## config.mk

```make
export PLATFORM = ihp-sg13g2
export DESIGN_NAME = corr_scan_scheduler_flat
export DESIGN_NICKNAME = d
export VERILOG_FILES = /design/src/rtl/corr_scan_scheduler_if.sv /design/src/rtl/corr_scan_scheduler.sv /design/src/flat_wrapper.sv
export SDC_FILE = /design/constraint.sdc
export NUM_CORES = 1
export LEC_CHECK = 0
export BUFFER_PORTS_ARGS = -buffer_cell sg13g2_buf_2
export CAP_MARGIN = 20
export CORE_ASPECT_RATIO = 0.75
export CORE_MARGIN = 20
export CORE_UTILIZATION = 55
export DETAILED_ROUTE_END_ITERATION = 12
export GPL_TIMING_DRIVEN = 0
export PLACE_DENSITY_LB_ADDON = 0.25
export SETUP_SLACK_MARGIN = 0.2
export SLEW_MARGIN = 5
export SYNTH_ARGS = -nofsm -noshare
export SYNTH_HDL_FRONTEND = slang
export SYNTH_SLANG_ARGS = --single-unit
```

## constraint.sdc

```tcl
create_clock -name iCLK -period 2.08 [get_ports iCLK]
set_input_delay 0.104 -clock iCLK [delete_from_list [all_inputs] [get_ports iCLK]]
set_output_delay 0.104 -clock iCLK [all_outputs]
set_load 0.03 [all_outputs]
```

## src/rtl/corr_scan_scheduler_if.sv

```systemverilog
// Frame/correlator handshake and result bus of the correlation scan scheduler.
// The master side is the scheduler; the slave side is the frame logic plus the correlator.
interface corr_scan_scheduler_if #(
  parameter int unsigned CORR_W = 32
);
  localparam int unsigned COORD_W = 12;

  logic               iFrameDone;
  logic               iCorrDone;
  logic [CORR_W-1:0]  iCorrValue;
  logic               oCorrStart;
  logic [COORD_W-1:0] oX;
  logic [COORD_W-1:0] oY;
  logic [COORD_W-1:0] oXresult;
  logic [COORD_W-1:0] oYresult;
  logic [CORR_W-1:0]  oPeakCorr;
  logic               oBusy;
  logic               oFinished;
  logic               oTimeout;
  logic               oStatusLed;

  modport master (
    input  iFrameDone, iCorrDone, iCorrValue,
    output oCorrStart, oX, oY, oXresult, oYresult, oPeakCorr,
           oBusy, oFinished, oTimeout, oStatusLed
  );

  modport slave (
    output iFrameDone, iCorrDone, iCorrValue,
    input  oCorrStart, oX, oY, oXresult, oYresult, oPeakCorr,
           oBusy, oFinished, oTimeout, oStatusLed
  );
endinterface

```

## src/rtl/corr_scan_scheduler.sv

```systemverilog
// Correlation scan sequencer: sweeps an X/Y offset grid issuing one correlator job per
// point, tracks the peak result and reports finished/timeout/heartbeat status.
module corr_scan_scheduler #(
  parameter logic [11:0] X_MAX    = 12'd639,
  parameter logic [11:0] Y_MAX    = 12'd479,
  parameter logic [11:0] STEP     = 12'd1,
  parameter int unsigned CORR_W   = 32,
  parameter logic [19:0] TIMEOUT  = 20'hFFFFF,
  parameter int unsigned LED_BITS = 25
) (
  input  logic                  iCLK,
  input  logic                  iRST_N,
  corr_scan_scheduler_if.master bus
);
  localparam int unsigned COORD_W = 12;
  localparam int unsigned TO_W    = 20;

  typedef enum logic [2:0] {IDLE, ISSUE, WAIT, UPDATE, DONE} state_t;

  state_t              state, stateNext;
  logic                frameDonePrev;
  logic                frameRise;
  logic                firstResult, firstResultNext;
  logic [CORR_W-1:0]   corrVal, corrValNext, peakNext;
  logic [COORD_W-1:0]  xNext, yNext, xResNext, yResNext;
  logic [TO_W-1:0]     toCnt, toCntNext;
  logic [LED_BITS-1:0] ledCnt, ledCntNext;
  logic                timeoutNext;
  logic                busyNext;
  logic [COORD_W:0]    xStep, yStep;

  // Previous-value compare: a level already high at reset release is not an edge.
  assign frameRise = bus.iFrameDone & ~frameDonePrev;
  assign xStep     = {1'b0, bus.oX} + {1'b0, STEP};
  assign yStep     = {1'b0, bus.oY} + {1'b0, STEP};
  assign busyNext  = (stateNext == ISSUE) || (stateNext == WAIT) || (stateNext == UPDATE);

  always_ff @(posedge iCLK or negedge iRST_N) begin
    if (!iRST_N) state <= IDLE;
    else         state <= stateNext;
  end

  always_comb begin
    stateNext       = state;
    xNext           = bus.oX;
    yNext           = bus.oY;
    xResNext        = bus.oXresult;
    yResNext        = bus.oYresult;
    peakNext        = bus.oPeakCorr;
    firstResultNext = firstResult;
    corrValNext     = corrVal;
    toCntNext       = toCnt;
    timeoutNext     = bus.oTimeout;
    ledCntNext      = ledCnt;

    case (state)
      IDLE: begin
        if (frameRise) begin
          xNext           = '0;
          yNext           = '0;
          xResNext        = '0;
          yResNext        = '0;
          peakNext        = '0;
          firstResultNext = 1'b1;
          timeoutNext     = 1'b0;
          stateNext       = ISSUE;
        end
      end
      ISSUE: begin
        toCntNext = '0;
        stateNext = bus.iFrameDone ? WAIT : IDLE;
      end
      WAIT: begin
        if (!bus.iFrameDone) begin
          stateNext = IDLE;
        end else if (bus.iCorrDone) begin
          corrValNext = bus.iCorrValue;
          stateNext   = UPDATE;
        end else begin
          toCntNext = toCnt + TO_W'(1);
          if (toCntNext == TIMEOUT) begin
            timeoutNext = 1'b1;
            stateNext   = DONE;
          end
        end
      end
      UPDATE: begin
        if (!bus.iFrameDone) begin
          stateNext = IDLE;
        end else begin
          // Strict compare keeps the earliest coordinate on ties.
          if (firstResult || (corrVal > bus.oPeakCorr)) begin
            peakNext        = corrVal;
            xResNext        = bus.oX;
            yResNext        = bus.oY;
            firstResultNext = 1'b0;
          end
          if (xStep <= {1'b0, X_MAX}) begin
            xNext     = xStep[COORD_W-1:0];
            stateNext = ISSUE;
          end else if (yStep <= {1'b0, Y_MAX}) begin
            xNext     = '0;
            yNext     = yStep[COORD_W-1:0];
            stateNext = ISSUE;
          end else begin
            stateNext = DONE;
          end
        end
      end
      DONE: begin
        if (!bus.iFrameDone) begin
          timeoutNext = 1'b0;
          stateNext   = IDLE;
        end
      end
      default: stateNext = IDLE;
    endcase

    // Heartbeat divider runs only while busy, cleared whenever idle.
    if (stateNext == IDLE) ledCntNext = '0;
    else if (busyNext)     ledCntNext = ledCnt + LED_BITS'(1);
  end

  always_ff @(posedge iCLK or negedge iRST_N) begin
    if (!iRST_N) begin
      frameDonePrev  <= 1'b1;
      firstResult    <= 1'b0;
      corrVal        <= '0;
      toCnt          <= '0;
      ledCnt         <= '0;
      bus.oX         <= '0;
      bus.oY         <= '0;
      bus.oXresult   <= '0;
      bus.oYresult   <= '0;
      bus.oPeakCorr  <= '0;
      bus.oCorrStart <= 1'b0;
      bus.oBusy      <= 1'b0;
      bus.oFinished  <= 1'b0;
      bus.oTimeout   <= 1'b0;
      bus.oStatusLed <= 1'b0;
    end else begin
      frameDonePrev  <= bus.iFrameDone;
      firstResult    <= firstResultNext;
      corrVal        <= corrValNext;
      toCnt          <= toCntNext;
      ledCnt         <= ledCntNext;
      bus.oX         <= xNext;
      bus.oY         <= yNext;
      bus.oXresult   <= xResNext;
      bus.oYresult   <= yResNext;
      bus.oPeakCorr  <= peakNext;
      bus.oCorrStart <= (stateNext == ISSUE);
      bus.oBusy      <= busyNext;
      bus.oFinished  <= (stateNext == DONE);
      bus.oTimeout   <= timeoutNext;
      bus.oStatusLed <= (stateNext == DONE) | (busyNext & ledCntNext[LED_BITS-1]);
    end
  end
endmodule

```

## src/flat_wrapper.sv

```systemverilog
// flat-port wrapper written by rule: the top's interface ports become plain ports
module corr_scan_scheduler_flat 
#(
  parameter logic [11:0] X_MAX    = 12'd639,
  parameter logic [11:0] Y_MAX    = 12'd479,
  parameter logic [11:0] STEP     = 12'd1,
  parameter int unsigned CORR_W   = 32,
  parameter logic [19:0] TIMEOUT  = 20'hFFFFF,
  parameter int unsigned LED_BITS = 25
)
  (iCLK, iRST_N, bus_iFrameDone, bus_iCorrDone, bus_iCorrValue, bus_oCorrStart, bus_oX, bus_oY, bus_oXresult, bus_oYresult, bus_oPeakCorr, bus_oBusy, bus_oFinished, bus_oTimeout, bus_oStatusLed);
  corr_scan_scheduler_if #(.CORR_W(CORR_W)) bus_i ();
  input  logic iCLK;
  input  logic iRST_N;
  input wire logic [$bits(bus_i.iFrameDone)-1:0] bus_iFrameDone;
  input wire logic [$bits(bus_i.iCorrDone)-1:0] bus_iCorrDone;
  input wire logic [$bits(bus_i.iCorrValue)-1:0] bus_iCorrValue;
  output wire logic [$bits(bus_i.oCorrStart)-1:0] bus_oCorrStart;
  output wire logic [$bits(bus_i.oX)-1:0] bus_oX;
  output wire logic [$bits(bus_i.oY)-1:0] bus_oY;
  output wire logic [$bits(bus_i.oXresult)-1:0] bus_oXresult;
  output wire logic [$bits(bus_i.oYresult)-1:0] bus_oYresult;
  output wire logic [$bits(bus_i.oPeakCorr)-1:0] bus_oPeakCorr;
  output wire logic [$bits(bus_i.oBusy)-1:0] bus_oBusy;
  output wire logic [$bits(bus_i.oFinished)-1:0] bus_oFinished;
  output wire logic [$bits(bus_i.oTimeout)-1:0] bus_oTimeout;
  output wire logic [$bits(bus_i.oStatusLed)-1:0] bus_oStatusLed;
  assign bus_i.iFrameDone = bus_iFrameDone;
  assign bus_i.iCorrDone = bus_iCorrDone;
  assign bus_i.iCorrValue = bus_iCorrValue;
  assign bus_oCorrStart = bus_i.oCorrStart;
  assign bus_oX = bus_i.oX;
  assign bus_oY = bus_i.oY;
  assign bus_oXresult = bus_i.oXresult;
  assign bus_oYresult = bus_i.oYresult;
  assign bus_oPeakCorr = bus_i.oPeakCorr;
  assign bus_oBusy = bus_i.oBusy;
  assign bus_oFinished = bus_i.oFinished;
  assign bus_oTimeout = bus_i.oTimeout;
  assign bus_oStatusLed = bus_i.oStatusLed;
  corr_scan_scheduler #(.X_MAX(X_MAX), .Y_MAX(Y_MAX), .STEP(STEP), .CORR_W(CORR_W), .TIMEOUT(TIMEOUT), .LED_BITS(LED_BITS)) u_core (.iCLK(iCLK), .iRST_N(iRST_N), .bus(bus_i));
endmodule
```

==> impl_metrics.json, run 1 <==
{
  "status": "finished with violations",
  "violations": "fanout limit",
  "rrSetupSlack_ps": 250,
  "grt_setup_unrepaired": "yes",
  "die_w_um": 236,
  "wl_metal4_um": 658,
  "setup_viol": 0,
  "cp_cell_sequence": "xnor2_1 -> nand4_1 -> buf_2 -> a21o_1 -> o21ai_1 -> a21o_1 -> a221oi_1 -> buf_2 -> buf_4 -> buf_2 -> buf_2 -> o21ai_1 -> o21ai_1",
  "holdPathStages": 4,
  "drive_gt1_share_pct": 24.0,
  "final.period_utilization_pct": 88.1,
  "cp_max_fo": 8,
  "ios": 121,
  "ant_nets": 0,
  "grt_pass1_wl_mm": 53.2,
  "post_drt_wl_per_cell_um": 27.3,
  "worst_slew_pin_slew_ps": 337,
  "hold_violations": 0,
  "fp.dieArea_mm2": 0.0443,
  "num_vias": 7754,
  "drv_cap": 0,
  "initial_utilization_pct": 56.6,
  "clk_latency_ps": 380,
  "startpoint_type": "flip-flop",
  "r2r_end": "u_core.bus.oXresult[3]$_DFFE_PN0P_",
  "place_congestion": 0.469,
  "hp-start": "bus_iFrameDone",
  "root_buffer": "buf_8",
  "timing.critical_path.mode_cell": "buf_2",
  "rows": 38,
  "ys_seq_area_share_pct": 49.9,
  "hold_end": "u_core.bus.oTimeout$_DFFE_PN0P_",
  "drt-vias-per-instance": 6.16,
  "relSlewSlack_pct": 86.6,
  "synth_area_mm2": 0.0159,
  "critical_path_buf_inv_count": 5,
  "p_leak_nw": 681,
  "cp_slowest_cell": "dfrbpq_1",
  "critPathCaptureType": "flip-flop",
  "yosys_warnings": 1,
  "ys_seq_elements": 162,
  "dp_hpwl_mm": 25.2,
  "fin_skew_ps": 22.0,
  "htreeDepth": 5,
  "grt_max_degree": 17,
  "cts.clk_slew.worst_paths_ps": 30,
  "finalCriticalPeriod_ps": 1830,
  "place_area_mm2": 0.0175,
  "crit_required_ps": 2330,
  "dr.first_iter.drc_count": 328,
  "synth.avg_cell_area_um2": 16.5,
  "fp.dieH_um": 187,
  "antenna_found_initial": 0,
  "p_per_area_mw_per_mm2": 506,
  "cts_tree": "built",
  "vdd_drop_max_mv": 8.93,
  "drv_fanout": 1,
  "slew_viol_final": 0,
  "metal2_length_mm": 18.7,
  "slowest_delay_ps": 210,
  "firstDrtPassIters": 5,
  "criticalPathCategory": "flip-flop to flip-flop",
  "cts_made_buffers": 49,
  "synth_ff_type": "dfrbpq_1",
  "cp.arrival_ps": 2090,
  "netlist_instances": 963,
  "hold_path_class": "input pin to flip-flop",
  "power.total_mw": 10.1,
  "grt_usage_pct": 10.1,
  "yosysUniqueCellTypes": 40,
  "nWellTaps": 0,
  "n_antenna_cell": 0,
  "final_area_mm2": 0.0200,
  "max_freq_mhz": 545,
  "r2r_start": "u_core.corrVal[7]$_DFFE_PN0P_",
  "routed_wl_mm": 34.4,
  "port_buffers": 115,
  "globalRouteOverflowTotal": 0,
  "grt_pass1_vias": 7971,
  "nets": 1295,
  "clockBufferDepth": 3,
  "coreArea_mm2": 0.0281,
  "drc": 0,
  "clkSinkCount": 162,
  "layout_common_cells": "206 x o21ai_1, 155 x buf_2, 147 x dfrbpq_1",
  "wl_metal3_mm": 15.1,
  "path_delay_family": "compound AO/OA/AOI/OAI gates",
  "rr_worst_depth": 13,
  "nFillCells": 1217,
  "final_common_cell": "o21ai_1",
  "syn_to_final_growth_pct": 25.9
}
layout make-up:
type	instances	area (µm²)	share of cell area, %
multi-input combinational	655	6560	32.7
sequential	162	7960	39.7
inverter	78	445	2.22
buffer	67	1050	5.22
clock buffer	49	1500	7.51
timing repair buffer	242	2480	12.4
tie	4	29.0	0.145
clock inverter	2	10.9	0.0543
how the worst max path moves through the flow:
stage                     cells past startpoint                                    to                                  from
after global routing                         12    u_core.bus.oYresult[0]$_DFFE_PN0P_   u_core.bus.oPeakCorr[0]$_DFFE_PN0P_
final                                        13    u_core.bus.oXresult[3]$_DFFE_PN0P_         u_core.corrVal[7]$_DFFE_PN0P_
after floorplan                              11         u_core.ledCnt[18]$_DFFE_PN0P_          u_core.bus.oY[0]$_DFFE_PN0P_
after detailed placement                     12  u_core.bus.oPeakCorr[28]$_DFFE_PN0P_  u_core.bus.oPeakCorr[23]$_DFFE_PN0P_
after CTS                                    13         u_core.ledCnt[19]$_DFFE_PN0P_          u_core.bus.oX[1]$_DFFE_PN0P_
after global placement                        1        u_core.corrVal[12]$_DFFE_PN0P_                                iRST_N
what timing repair did:
item | 4_1_cts | 5_1_grt
setup endpoints to repair | 74 | 75
pin swaps | 7 | 20
setup buffers | 9 | 15
hold buffers | 33 | 0
endpoints found under the hold margin | 35 | 0
resized for setup | 34 | 46
cells in the mapped netlist, types with 5 or more instances:
library cell	count	area, µm²
a21o_1	10	127
a21oi_1	36	327
a221oi_1	9	131
a22oi_1	7	75.9
and2_1	69	626
and3_1	7	88.9
and4_1	8	116
buf_1	17	123
buf_16	7	318
buf_2	23	209
buf_4	9	131
buf_8	11	259
dfrbpq_1	162	7940
inv_1	75	408
mux2_1	34	617
nand2_1	66	479
nand2b_1	27	245
nand3_1	23	209
nand4_1	16	174
nor2_1	54	392
nor2_2	11	120
nor2b_1	6	54.4
nor3_1	12	109
o21ai_1	206	1870
or2_1	8	72.6
xnor2_1	19	276
xor2_1	5	72.6
worst register-to-register path, delay by kind of cell (launching register included):
kind                      cells  stage delay, ps
AOI/OAI and AO/OA             6             740
xor gates and xnor gates      1             110
buffers and inverters         5             540
DFF                           1             210
and+or+nand+nor               1             110
routing by layer:
metal   share of wire (%)  global-route usage [%]  vias to the layer above
Metal2                 54                    24.9                     3649
Metal5                  0                       0                        -
Metal3                 44                    16.3                      124
Metal4                1.9                       0                        0
Metal1                  -                       -                     3981
stage by stage:
stage / util (%) / TNS (ps) / worst slack [ps] / std cells / hold WS, ps
after detailed placement: 62.2 / -11010 / -284 / 1151 / 261
after floorplan: - / 0 / 492 / 966 / 201
after global placement: 60.4 / -42200 / -328 / 1081 / 263
after global routing: 71.2 / 0 / 151 / 1259 / 91.2
after CTS: 70.1 / 0 / 209 / 1244 / 48.6
final: 71.2 / 0 / 247 / 1259 / 55.7
report_power, final:
| part | internal (mW) | switching, mW |
|---|---|---|
| Sequential | 4.75 | 0.246 |
| Combinational | 0.827 | 0.984 |
| Clock | 2.28 | 1.05 |
| Total | 7.86 | 2.28 |
kinds of logic after synthesis:
family	count (synthesis)	synth area share (%)
AND/OR/NAND/NOR	325	18.4
AO/OA/AOI/OAI	272	16.3
flip-flops	162	49.9
buffers and inverters	145	9.33
multiplexers	34	3.88
XOR/XNOR	24	2.19
other	1	0.0456
state kept, by name, summed over array words and instances (netlist names), 2 cells and up:
register              cells
u_core.toCnt             20
u_core.bus.oY            12
u_core.bus.oPeakCorr     32
u_core.state              2
u_core.bus.oYresult      12
u_core.bus.oXresult      10
u_core.ledCnt            25
u_core.corrVal           32
u_core.bus.oX            10
(Power assumes the default switching activity.)
==> run 2: changes to the inputs <==
--- a/config.mk
+++ b/config.mk
@@ -5,6 +5,7 @@
 export SDC_FILE = /design/constraint.sdc
 export NUM_CORES = 1
 export LEC_CHECK = 0
+export ABC_AREA = 1
 export BUFFER_PORTS_ARGS = -buffer_cell sg13g2_buf_2
 export CAP_MARGIN = 20
 export CORE_ASPECT_RATIO = 0.75
==> run 2 against run 1 <==
Against the previous run: area after synthesis decreased by 7.4%; die area fell by 6.0%; critical endpoint is now u_core.toCnt[18]$_DFFE_PN0P_; sequential power up 3%; critical path type unchanged; count of clock-buffer cells in the layout rose by 1; first-iteration DRC count rose to 3.3 times the previous value; register-to-register slack lost 810 ps; sequential cell count unchanged; setup slack lost 810 ps; highest routed layer is now Metal5; the flow finishes with violations (fanout limit, setup timing); clock skew down 2.5 ps.
==> impl_metrics.json, run 2 <==
{
  "p_comb_share_pct": 20.4,
  "nets": 1460,
  "routed_wl_mm": 54.8,
  "dr.first_iter.drc_count": 1087,
  "worst_slew_pin_slew_ps": 442,
  "drt-vias-per-instance": 7.18,
  "nWellTaps": 0,
  "setup_tns_ps": -20960,
  "criticalPathCategory": "flip-flop to flip-flop",
  "synth_top_cells_by_area": "dfrbpq_1 54%, nand2_1 13%, o21ai_1 5.2%",
  "clkPwrFrac_pct": 32.1,
  "p_per_area_mw_per_mm2": 476,
  "cts_tree": "built",
  "htreeDepth": 5,
  "reg_top3": "u_core.bus.oPeakCorr: 32 flops, u_core.corrVal: 32 flops, u_core.ledCnt: 25 flops",
  "max_freq_mhz": 378,
  "grt_usage_pct": 13.6,
  "netlist_instances": 958,
  "status": "finished with violations",
  "ios": 121,
  "root_buffer": "buf_8",
  "p_leak_nw": 477,
  "synth.most_common_cell": "nand2_1",
  "final_area_mm2": 0.0227,
  "drc": 0,
  "vdd_drop_max_mv": 13.5,
  "layout_common_cells": "204 x buf_1, 149 x dfrbpq_1, 144 x buf_2",
  "clkSinkCount": 162,
  "yosys_warnings": 1,
  "initial_utilization_pct": 57.4,
  "grt_max_degree": 17,
  "synth_area_mm2": 0.0147,
  "hold-worst-slack_ps": 134,
  "slowest_delay_ps": 220,
  "place_area_mm2": 0.0163,
  "synth.avg_cell_area_um2": 15.4,
  "timing.critical_path.mode_cell": "buf_1",
  "drv_cap": 0,
  "synth_ff_type": "dfrbpq_1",
  "hold_violations": 0,
  "sw_frac_of_total_pct": 24.3,
  "syn_to_final_growth_pct": 54.1,
  "ys_seq_area_share_pct": 53.9,
  "metal2_length_mm": 24.5,
  "clk_latency_ps": 390,
  "globalRouteOverflowTotal": 0,
  "drive_gt1_share_pct": 34.0,
  "relSlewSlack_pct": 82.4,
  "clockBufferDepth": 3,
  "cp.arrival_ps": 2840,
  "synth_top_area_share_pct": 53.9,
  "rows": 36,
  "post_drt_wl_per_cell_um": 38.5,
  "hold_path_class": "input pin to flip-flop",
  "violations": "fanout limit, setup timing",
  "pwr-share-seq_pct": 47.5,
  "cts_made_buffers": 49,
  "grt_pass1_vias": 8730,
  "cp_max_fo": 4,
  "finalCriticalPeriod_ps": 2640,
  "dp_hpwl_mm": 23.4,
  "internal-power_mw": 8.18,
  "cp_slowest_cell": "nand4_1",
  "fp.dieH_um": 182,
  "wl_metal4_mm": 9.99,
  "ant_nets": 0,
  "grt_pass1_wl_mm": 65.0,
  "fin_skew_ps": 19.6,
  "crit_required_ps": 2280,
  "port_buffers": 116,
  "die_w_um": 229,
  "drv_fanout": 1,
  "coreArea_mm2": 0.0257,
  "setup_slack_ps": -563,
  "wl_metal3_mm": 20.1,
  "critPathCaptureType": "flip-flop",
  "grt_setup_unrepaired": "yes",
  "cts.clk_slew.worst_paths_ps": 30,
  "synth_top_cell_by_area": "dfrbpq_1",
  "antenna_found_initial": 0,
  "cp_cell_sequence": "nand2_2 -> nor2_2 -> nand4_1 -> nor3_2 -> nand4_1 -> nor3_2 -> buf_1 -> nand4_1 -> buf_2 -> buf_2 -> buf_1 -> buf_1 -> buf_1 -> buf_1 -> buf_1 -> buf_1 -> buf_1 -> buf_1 -> nand2_1 -> nand3_1 -> o21ai_1",
  "final_common_cell": "buf_1",
  "startpoint_type": "flip-flop",
  "place_ws_ps": -571,
  "num_vias": 10200,
  "n_antenna_cell": 0,
  "switching_power_mw": 2.63,
  "final.period_utilization_pct": 127,
  "yosysUniqueCellTypes": 32,
  "ys_seq_elements": 162,
  "setup_viol": 97,
  "place_congestion": 0.468,
  "synthTopCellsByCount": "260 x nand2_1, 162 x dfrbpq_1, 107 x inv_1",
  "slew_viol_final": 0,
  "fp.dieArea_mm2": 0.0416,
  "firstDrtPassIters": 5
}
==> run 2: power by group through the flow <==
stage / Clock, mW / Sequential (mW) / Combinational [mW]
floorplan: 0 / 5.10 / 0.677
global placement: 0 / 5.08 / 1.07
CTS: 3.33 / 5.06 / 1.77
finish: 3.47 / 5.13 / 2.21
global route: 3.57 / 5.16 / 2.29
detailed placement: 0 / 5.08 / 1.15
==> run 2: metal layers <==
metal	vias to the layer above	GRT usage (%)	part of all wire, %
Metal3	1164	19.3	37
Metal1	4171	-	-
Metal5	-	0.0253	0.57
Metal2	4853	35.1	45
Metal4	39	1.87	18
==> run 2: area by class of cell <==
type,count,area [µm²]
plain buffers,41,985
clock buffers,50,1510
clock inverters,2,10.9
fillers,551,2960
inverters,108,648
multi-input cells,646,6480
flip-flops and latches,162,7960
tie cells,4,29.0
repair buffers,412,5090
==> run 2: path summary, 6_finish.rpt <==
kind                                               start                       endpoint  slack, ps  cells past startpoint
setup / recovery             u_core.toCnt[2]$_DFFE_PN0P_   u_core.toCnt[18]$_DFFE_PN0P_       -560                     21
setup reg to reg             u_core.toCnt[2]$_DFFE_PN0P_   u_core.toCnt[18]$_DFFE_PN0P_       -560                     21
hold reg to reg            u_core.ledCnt[21]$_DFFE_PN0P_  u_core.ledCnt[21]$_DFFE_PN0P_        290                      2
hold / removal                             bus_iCorrDone   u_core.toCnt[11]$_DFFE_PN0P_        130                      4
min in group asynchronous                         iRST_N    u_core.toCnt[7]$_DFFE_PN0P_        270                      3
max in group asynchronous                         iRST_N   u_core.bus.oY[7]$_DFFE_PN0P_        890                      6
==> run 2: kinds of logic after synthesis <==
group / Yosys count / synth area share, %
and+or+nand+nor: 452 / 25.1
buffers and inverters: 149 / 6.76
DFF: 162 / 53.9
other: 1 / 0.0493
xor gates and xnor gates: 31 / 3.05
AOI/OAI and AO/OA: 150 / 9.63
muxes: 13 / 1.60
==> run 2: stage by stage <==
stage | util [%] | total power, mW | std cells
global placement | 61.6 | 6.14 | 1077
detailed placement | 63.4 | 6.23 | 1140
floorplan | - | 5.77 | 961
global route | 88.5 | 11.0 | 1425
CTS | 83.6 | 10.2 | 1358
finish | 88.5 | 10.8 | 1425
==> run 2: worst max-delay path: cells and delay by family (launching register included) <==
family | cells | cell delay (ps)
DFF | 1 | 200
AOI/OAI and AO/OA | 1 | 120
buffers and inverters | 11 | 990
and+or+nand+nor | 9 | 1190
==> run 2: what timing repair did <==
item | CTS | global route
gates resized for setup | 269 | 133
pin swaps | 72 | 69
gates cloned | 0 | 0
hold buffers | 33 | 0
endpoints found under the hold margin | 33 | 0
endpoints found under the setup margin | 117 | 117
setup buffers | 133 | 67
==> run 3: changes to the inputs <==
--- a/config.mk
+++ b/config.mk
@@ -8,12 +8,14 @@
 export ABC_AREA = 1
 export BUFFER_PORTS_ARGS = -buffer_cell sg13g2_buf_2
 export CAP_MARGIN = 20
+export CELL_PAD_IN_SITES_DETAIL_PLACEMENT = 1
+export CELL_PAD_IN_SITES_GLOBAL_PLACEMENT = 1
 export CORE_ASPECT_RATIO = 0.75
 export CORE_MARGIN = 20
-export CORE_UTILIZATION = 55
+export CORE_UTILIZATION = 45
 export DETAILED_ROUTE_END_ITERATION = 12
 export GPL_TIMING_DRIVEN = 0
-export PLACE_DENSITY_LB_ADDON = 0.25
+export PLACE_DENSITY_LB_ADDON = 0.1
 export SETUP_SLACK_MARGIN = 0.2
 export SLEW_MARGIN = 5
 export SYNTH_ARGS = -nofsm -noshare
==> run 3 against run 2 <==
Against the previous run: the run still ends with fanout limit, setup timing unresolved; global-route usage fell by 2.3 points; sequential cell count did not move; combinational power fell by 9%; clock power fell by 3%; final cell count fell by 3.9%; clock skew fell by 3.9 ps; register-to-register slack got worse by 30 ps; setup slack got worse by 34 ps; sequential share of layout area rose by 1.9 points; critical path depth rose by 11.
==> impl_metrics.json, run 3 (synthesized netlist as in run 2, its figures left out) <==
{
  "dr.first_iter.drc_count": 451,
  "cts_made_buffers": 49,
  "dp.cells": 1140,
  "grt_setup_unrepaired": "yes",
  "reg_top3": "u_core.bus.oPeakCorr: 32 flops, u_core.corrVal: 32 flops, u_core.ledCnt: 25 flops",
  "rr_worst_depth": 32,
  "fin_skew_ps": 15.7,
  "rows": 40,
  "hp-start": "bus_iCorrDone",
  "setup_tns_ps": -10630,
  "grt_usage_pct": 11.3,
  "crit_required_ps": 2320,
  "r2r_start": "u_core.toCnt[0]$_DFFE_PN0P_",
  "worst_slew_pin_slew_ps": 504,
  "ios": 121,
  "nWellTaps": 0,
  "clk_latency_ps": 380,
  "place_area_mm2": 0.0163,
  "die_w_um": 249,
  "syn_to_final_growth_pct": 46.5,
  "ant_nets": 0,
  "status": "finished with violations",
  "violations": "fanout limit, setup timing",
  "cp_slowest_cell": "dfrbpq_2",
  "fin_util_pct": 68.4,
  "final.period_utilization_pct": 129,
  "cp.depth": 32,
  "grt_pass1_vias": 8622,
  "antenna_found_initial": 0,
  "fp.dieArea_mm2": 0.0490,
  "drv_fanout": 1,
  "r2r_end": "u_core.toCnt[3]$_DFFE_PN0P_",
  "initial_utilization_pct": 46.7,
  "p_per_area_mw_per_mm2": 486,
  "htreeDepth": 5,
  "grt_max_degree": 17,
  "final_common_cell": "nand2_1",
  "globalRouteOverflowTotal": 0,
  "clkSinkCount": 162,
  "fp.dieH_um": 197,
  "cts_tree": "built",
  "startpoint_type": "flip-flop",
  "port_buffers": 116,
  "relSlewSlack_pct": 79.9,
  "critical_path_buf_inv_count": 29,
  "rrSetupSlack_ps": -600,
  "stdcell_count": 1370,
  "slew_viol_final": 0,
  "coreArea_mm2": 0.0316,
  "post_drt_wl_per_cell_um": 32.4,
  "cp.arrival_ps": 2920,
  "num_vias": 8474,
  "root_buffer": "buf_8",
  "hold_path_class": "input pin to flip-flop",
  "critPathCaptureType": "flip-flop",
  "holdPathStages": 4,
  "nets": 1405,
  "clockBufferDepth": 3,
  "max_freq_mhz": 373,
  "vdd_drop_max_mv": 5.28,
  "hold_violations": 0,
  "timing.critical_path.mode_cell": "buf_1",
  "drv_cap": 0,
  "setup_slack_ps": -598,
  "finalCriticalPeriod_ps": 2680,
  "place_congestion": 0.482,
  "hold_end": "u_core.toCnt[11]$_DFFE_PN0P_",
  "cts.clk_slew.worst_paths_ps": 30,
  "setup_viol": 85,
  "firstDrtPassIters": 4,
  "criticalPathCategory": "flip-flop to flip-flop",
  "routed_wl_mm": 44.3,
  "nFillCells": 1957,
  "cp_max_fo": 3,
  "n_antenna_cell": 0,
  "drc": 0,
  "slowest_delay_ps": 190,
  "drt-vias-per-instance": 6.19,
  "layout_common_cells": "170 x nand2_1, 169 x buf_1, 144 x dfrbpq_1",
  "grt_pass1_wl_mm": 64.0,
  "drive_gt1_share_pct": 30.3,
  "path_delay_family": "buffers and inverters",
  "dp_hpwl_mm": 26.0,
  "p_leak_nw": 655,
  "final_area_mm2": 0.0216
}
## run 3: cell count changes in the layout (fill, tap and decap cells not counted), moves of 13 or more
cell	delta
buf_1	-35
nand2_1	+35
nand2_2	-35
buf_16	-15
buf_2	-13
## run 3: tightest hold or removal path, cell delays in order
cell,delay (ps)
buf_2,80
nand3b_1,90
buf_1,120
o21ai_1,80
## run 3: repair_timing
action / CTS / global route
resized for setup: 248 / 74
setup endpoints to repair: 128 / 119
pin swaps: 81 / 44
endpoints found under the hold margin: 33 / 0
setup buffers: 119 / 26
hold buffers: 33 / 0
## run 3: report_power, final
group          total [mW]  switching (mW)  internal, mW
sequential           5.09           0.265          4.82
combinational        2.02            1.02          1.00
clock                3.38            1.09          2.29
## run 3: area by class of cell
type / count / area [µm²] / share of cell area [%]
clock inverter: 2 / 10.9 / 0.0504
tie: 4 / 29.0 / 0.134
clock buffer: 50 / 1510 / 7.00
inverter: 108 / 644 / 2.98
sequential: 162 / 7970 / 36.9
multi-input combinational: 646 / 6250 / 29.0
timing repair buffer: 357 / 4280 / 19.8
buffer: 41 / 894 / 4.14
## run 3: stage by stage
step                      hold WS [ps]  total power [mW]  setup slack (ps)
final                              145              10.5              -598
after detailed placement           280              6.25              -654
after CTS                         86.9              10.2              -193
after global placement             277              6.17              -374
after global routing               147              10.8              -740
after floorplan                    164              5.77               177
## run 3: how the worst max path moves through the flow
stage,from,endpoint
floorplan,u_core.ledCnt[1]$_DFFE_PN0P_,u_core.ledCnt[23]$_DFFE_PN0P_
global placement,iRST_N,u_core.corrVal[8]$_DFFE_PN0P_
detailed placement,u_core.bus.oPeakCorr[23]$_DFFE_PN0P_,u_core.bus.oPeakCorr[23]$_DFFE_PN0P_
CTS,u_core.toCnt[1]$_DFFE_PN0P_,u_core.toCnt[16]$_DFFE_PN0P_
global route,u_core.toCnt[1]$_DFFE_PN0P_,u_core.toCnt[3]$_DFFE_PN0P_
finish,u_core.toCnt[0]$_DFFE_PN0P_,u_core.toCnt[3]$_DFFE_PN0P_
## run 3: layer usage
metal | routed length (µm) | track usage [%] | share of wire, %
Metal3 | 18000 | 16.5 | 41
Metal2 | 24500 | 29.9 | 55
Metal5 | 29 | 0 | 0.065
Metal4 | 1790 | 0.241 | 4.0
